File: src/rtl/seq_mul.sv
// Radix-2 shift-add multiplier: WIDTH iteration cycles plus a settle cycle, done pulses in DONE.
// Define SEQ_MUL_SIGNED_EN for two's-complement operands (last iteration subtracts).
module seq_mul #(
  parameter int WIDTH = 16
) (
  input  logic               clk,
  input  logic               rst,
  input  logic               start,
  input  logic [WIDTH-1:0]   a,
  input  logic [WIDTH-1:0]   b,
  output logic               busy,
  output logic               done,
  output logic [2*WIDTH-1:0] result
);

  localparam int CW = $clog2(WIDTH + 1);

  typedef enum logic [1:0] {IDLE, RUN, DONE} state_t;

  state_t             state_q, state_d;
  logic [WIDTH-1:0]   a_q, a_d;
  logic [WIDTH-1:0]   b_q, b_d;
  logic [2*WIDTH-1:0] acc_q, acc_d;
  logic [CW-1:0]      cnt_q, cnt_d;
  logic [WIDTH:0]     hi_ext, addend, sum;

  always_ff @(posedge clk or posedge rst) begin
    if (rst) begin
      state_q <= IDLE;
      a_q     <= '0;
      b_q     <= '0;
      acc_q   <= '0;
      cnt_q   <= '0;
    end else begin
      state_q <= state_d;
      a_q     <= a_d;
      b_q     <= b_d;
      acc_q   <= acc_d;
      cnt_q   <= cnt_d;
    end
  end

  // One extra bit on the upper half keeps the carry (or sign) of each partial sum.
  always_comb begin
`ifdef SEQ_MUL_SIGNED_EN
    hi_ext = {acc_q[2*WIDTH-1], acc_q[2*WIDTH-1:WIDTH]};
    addend = b_q[0] ? {a_q[WIDTH-1], a_q} : '0;
    sum    = (cnt_q == CW'(1)) ? (hi_ext - addend) : (hi_ext + addend);
`else
    hi_ext = {1'b0, acc_q[2*WIDTH-1:WIDTH]};
    addend = b_q[0] ? {1'b0, a_q} : '0;
    sum    = hi_ext + addend;
`endif
  end

  always_comb begin
    state_d = state_q;
    a_d     = a_q;
    b_d     = b_q;
    acc_d   = acc_q;
    cnt_d   = cnt_q;
    unique case (state_q)
      IDLE: begin
        if (start) begin
          a_d     = a;
          b_d     = b;
          acc_d   = '0;
          cnt_d   = CW'(WIDTH);
          state_d = RUN;
        end
      end
      RUN: begin
        if (cnt_q == '0) begin
          state_d = DONE;
        end else begin
          acc_d = {sum, acc_q[WIDTH-1:1]};
          b_d   = b_q >> 1;
          cnt_d = cnt_q - CW'(1);
        end
      end
      DONE:    state_d = IDLE;
      default: state_d = IDLE;
    endcase
  end

  assign busy   = (state_q != IDLE);
  assign done   = (state_q == DONE);
  assign result = acc_q;

endmodule

File: config.mk
export PLATFORM = ihp-sg13g2
export DESIGN_NAME = seq_mul
export DESIGN_NICKNAME = d
export VERILOG_FILES = /design/src/rtl/seq_mul.sv
export SDC_FILE = /design/constraint.sdc
export NUM_CORES = 1
export LEC_CHECK = 0
export ABC_AREA = 1
export CAP_MARGIN = 20
export CORE_ASPECT_RATIO = 1.2
export CORE_MARGIN = 20
export CORE_UTILIZATION = 61
export CTS_CLUSTER_SIZE = 8
export DETAILED_ROUTE_END_ITERATION = 8
export DONT_BUFFER_PORTS = 1
export HOLD_SLACK_MARGIN = 0.12
export PLACE_DENSITY_LB_ADDON = 0.3
export SLEW_MARGIN = 20
export SYNTH_ARGS = -nofsm -noshare
export SYNTH_HDL_FRONTEND = slang
export SYNTH_SLANG_ARGS = --single-unit
File: constraint.sdc
create_clock -name clk -period 2.25 [get_ports clk]
set_input_delay 0.225 -clock clk [delete_from_list [all_inputs] [get_ports clk]]
set_output_delay 0.225 -clock clk [all_outputs]
set_load 0.01 [all_outputs]
==> impl_metrics.ini <==
[run_status]
outcome = complete, but fails checks
violated_checks = fanout limit

[sta]
slew_headroom_pct = 91.0
max_freq_ghz = 0.497
max_slew.worst_pin.slew_ps = 225
final_hold_viol_count = 0
finalCriticalPeriod_ps = 2010
setup_viol = 0
final_min_period_over_clock_period_pct = 89.3
fanout_violations = 1
postLayoutSetupSlackWorst_ps = 240
timing.final.max_slew_violations = 0
skew_ps = 9.36

[routing]
routed-wl-metal4_um = 483
first_drt_iteration_drcs = 163
post_drt_wl_per_cell_um = 23.9
route.vias.total = 3070
routed-wl-metal3_um = 4990
final_antenna_net_count = 0
post-route-drc-count = 0
wl_um = 12400
routed_via_density = 5.94
wirelength_metal2_um = 6900
drtPass1Iterations = 4

[clock_tree]
max-clock-path-buffers = 2
cts.clk_slew.worst_paths_ps = 30
clock_sink_count = 71
clk-insertion-delay-late_ps = 340
h-tree-depth = 4
tritoncts.num_buffers = 17
cts_tree = built
cts.root.buffer_cell = buf_4

[yosys]
postSynthCellCount = 437
yosys.area.top_type_share_pct = 52.9
synth_top_flop_cell = dfrbpq_1
synth.avg_cell_area_um2 = 15.1
yosys-top-cells-count = nand2_1, dfrbpq_1, o21ai_1
netlist.top_cell.by_area = dfrbpq_1
post_synthesis_net_count = 472
synthDistinctLibCells = 23
yosysWarnings = 1
synth.most_common_cell = nand2_1
yosysSeqAreaShare_pct = 52.9
syn-cell-area_um2 = 6580
number_of_storage_elements_in_the_synthesis_netlist = 71
synth.area.top_cells = dfrbpq_1, nand2_1, o21ai_1

[critical_path]
cp_data_required_time_ps = 2470
critPathKind = reg -> reg
cp_data_arrival_time_ps = 2230
critical_path_peak_fanout = 8
worst-r2r-setup-slack_ps = 240
timing.rr.start = b_q[0]$_DFFE_PP0P_
worst_setup_path_end_kind = flip-flop
worst_r2r_endpoint = result[31]$_DFFE_PP0P_
timing.reg2reg.worst_path_depth = 22
crit_path_start_kind = flip-flop

[global_routing]
grt_remaining_overflow = 0
grt_util_metal4_pct = 0.0673
grt_start_max_net_pins = 17
grt_use_metal3_pct = 12.4
grt.total_usage_pct = 8.59
global_route.usage.metal2_pct = 23.1
busiest_layer = Metal2
wire_length_of_the_first_global_routing_pass_um = 19500
grt_antenna_before_repair = 0
first_global_vias = 3062

[placement]
port_buffers = 0
place_congestion = 0.501
dpl.hpwl_um = 8920
placement.setup.worst_slack_ps = 296

[floorplanning]
die_height_um = 154
io-pin-count = 69
tap-cell-count = 0
dieArea_um2 = 20700
start_util_pct = 63.5
core.rowCount = 29
design.core.area_um2 = 10400
die_x_um = 135

[run]
cap_violations = 0

[final_layout]
n_fill_cell = 471
seq_area_um2 = 3480
multi_input_area_um2 = 2570
num-nets-final = 545
area_delta_synth_final_pct = 16.2
final_layout_size_suffix_gt1_share_pct = 7.54
antenna_diode_instance_count = 0

[worst_hold_path]
hold_path.class = in -> reg
hold_end = b_q[0]$_DFFE_PP0P_
hold-path-cell-count = 4
timing.hold.worst.start = b[0]

[power_and_ir_drop]
cellPowerDensity_nw_per_um2 = 705
peakVddDrop_mv = 5.90
totalPowerFinal_mw = 5.39
static-leakage-power_nw = 220
metrics by stage:
| step | util [%] | TNS, ps | instances | area [um^2] | hold WS (ps) |
|---|---|---|---|---|---|
| after global routing | 73.8 | -26.6 | 517 | 7650 | 155 |
| final | 73.8 | 0 | 517 | 7650 | 161 |
| after CTS | 73.5 | 0 | 513 | 7620 | 137 |
| after floorplan | - | 0 | 437 | 6580 | 266 |
| after global placement | 64.0 | 0 | 454 | 6640 | 280 |
| after detailed placement | 64.0 | 0 | 454 | 6640 | 290 |
kinds of logic (layout without fill, tap and decap cells):
group                  Yosys count  in the layout  synth area share [%]
XOR/XNOR                         3              3                 0.662
flip-flops                      71             71                  52.9
AND/OR/NAND/NOR                179            179                  22.2
buffers and inverters           77            157                  8.13
AO/OA/AOI/OAI                   98             98                  13.6
multiplexers                     9              9                  2.48
where the power goes:
group          internal (mW)  switching [mW]
Clock                  0.548           0.357
Combinational          0.626            1.04
Sequential              2.52           0.302
registers in the layout (all words and copies together) (netlist names):
name	cells
state_q	2
cnt_q	5
b_q	16
a_q	16
result	32
final cells by class:
class	instances	share of cell area, %
flip-flops and latches	71	45.5
multi-input cells	289	33.6
repair buffers	72	10.8
clock buffers	17	5.12
inverters	59	4.37
clock inverters	9	0.641
placed cells by master (no fill, tap or decap):
| cell type | count |
|---|---|
| buf_8 | 16 |
| buf_2 | 3 |
| dlygate4sd3_1 | 33 |
| and3_1 | 1 |
| nor2_1 | 32 |
| mux2_1 | 9 |
| inv_8 | 1 |
| nor3_1 | 6 |
| inv_1 | 67 |
| a21oi_1 | 27 |
| nor2b_2 | 3 |
| nand2_2 | 15 |
| buf_1 | 36 |
| nand3_1 | 23 |
| xnor2_1 | 2 |
| a21o_1 | 2 |
| xor2_1 | 1 |
| nor2b_1 | 7 |
| nand2b_1 | 3 |
| o21ai_1 | 68 |
| nand2_1 | 86 |
| nand3b_1 | 3 |
| buf_4 | 1 |
| a22oi_1 | 1 |
| dfrbpq_1 | 71 |
repair_timing:
item | 4_1_cts | 5_1_grt
endpoints found under the hold margin | 33 | 0
setup buffers | 0 | 4
resized for setup | 0 | 0
endpoints found under the setup margin | 0 | 2
hold buffers | 33 | 0
critical path, cell delays in order (launching register included):
cell and delay (ps):
dfrbpq_1 260, nand3_1 180, o21ai_1 190, nand2_2 90, nand2_2 50, nand2_2 60, nand2_2 40, nand2_2 60
nand2_2 40, nand2_2 60, nand3_1 70, nand2_2 70, nand2_2 40, nand3_1 100, nand2_2 50, nand3_1 110
nand2_2 60, nand3_1 100, nand2_1 70, nand2_2 60, nand2_2 40, nand2_2 40, nand2_2 30
per-layer routing:
| metal | vias to the layer above | share of wire [%] |
|---|---|---|
| Metal1 | 1614 | - |
| Metal4 | 0 | 3.9 |
| Metal5 | - | 0 |
| Metal2 | 1380 | 56 |
| Metal3 | 76 | 40 |
worst max path at each step:
stage | from | to | slack (ps) | depth (start not counted)
floorplan | b_q[0]$_DFFE_PP0P_ | result[31]$_DFFE_PP0P_ | 540 | 22
global placement | b_q[0]$_DFFE_PP0P_ | result[31]$_DFFE_PP0P_ | 400 | 22
detailed placement | b_q[0]$_DFFE_PP0P_ | result[31]$_DFFE_PP0P_ | 300 | 22
CTS | b_q[0]$_DFFE_PP0P_ | result[31]$_DFFE_PP0P_ | 260 | 22
global route | b_q[0]$_DFFE_PP0P_ | result[31]$_DFFE_PP0P_ | -30 | 22
finish | b_q[0]$_DFFE_PP0P_ | result[31]$_DFFE_PP0P_ | 240 | 22
(Power assumes the default switching activity.)
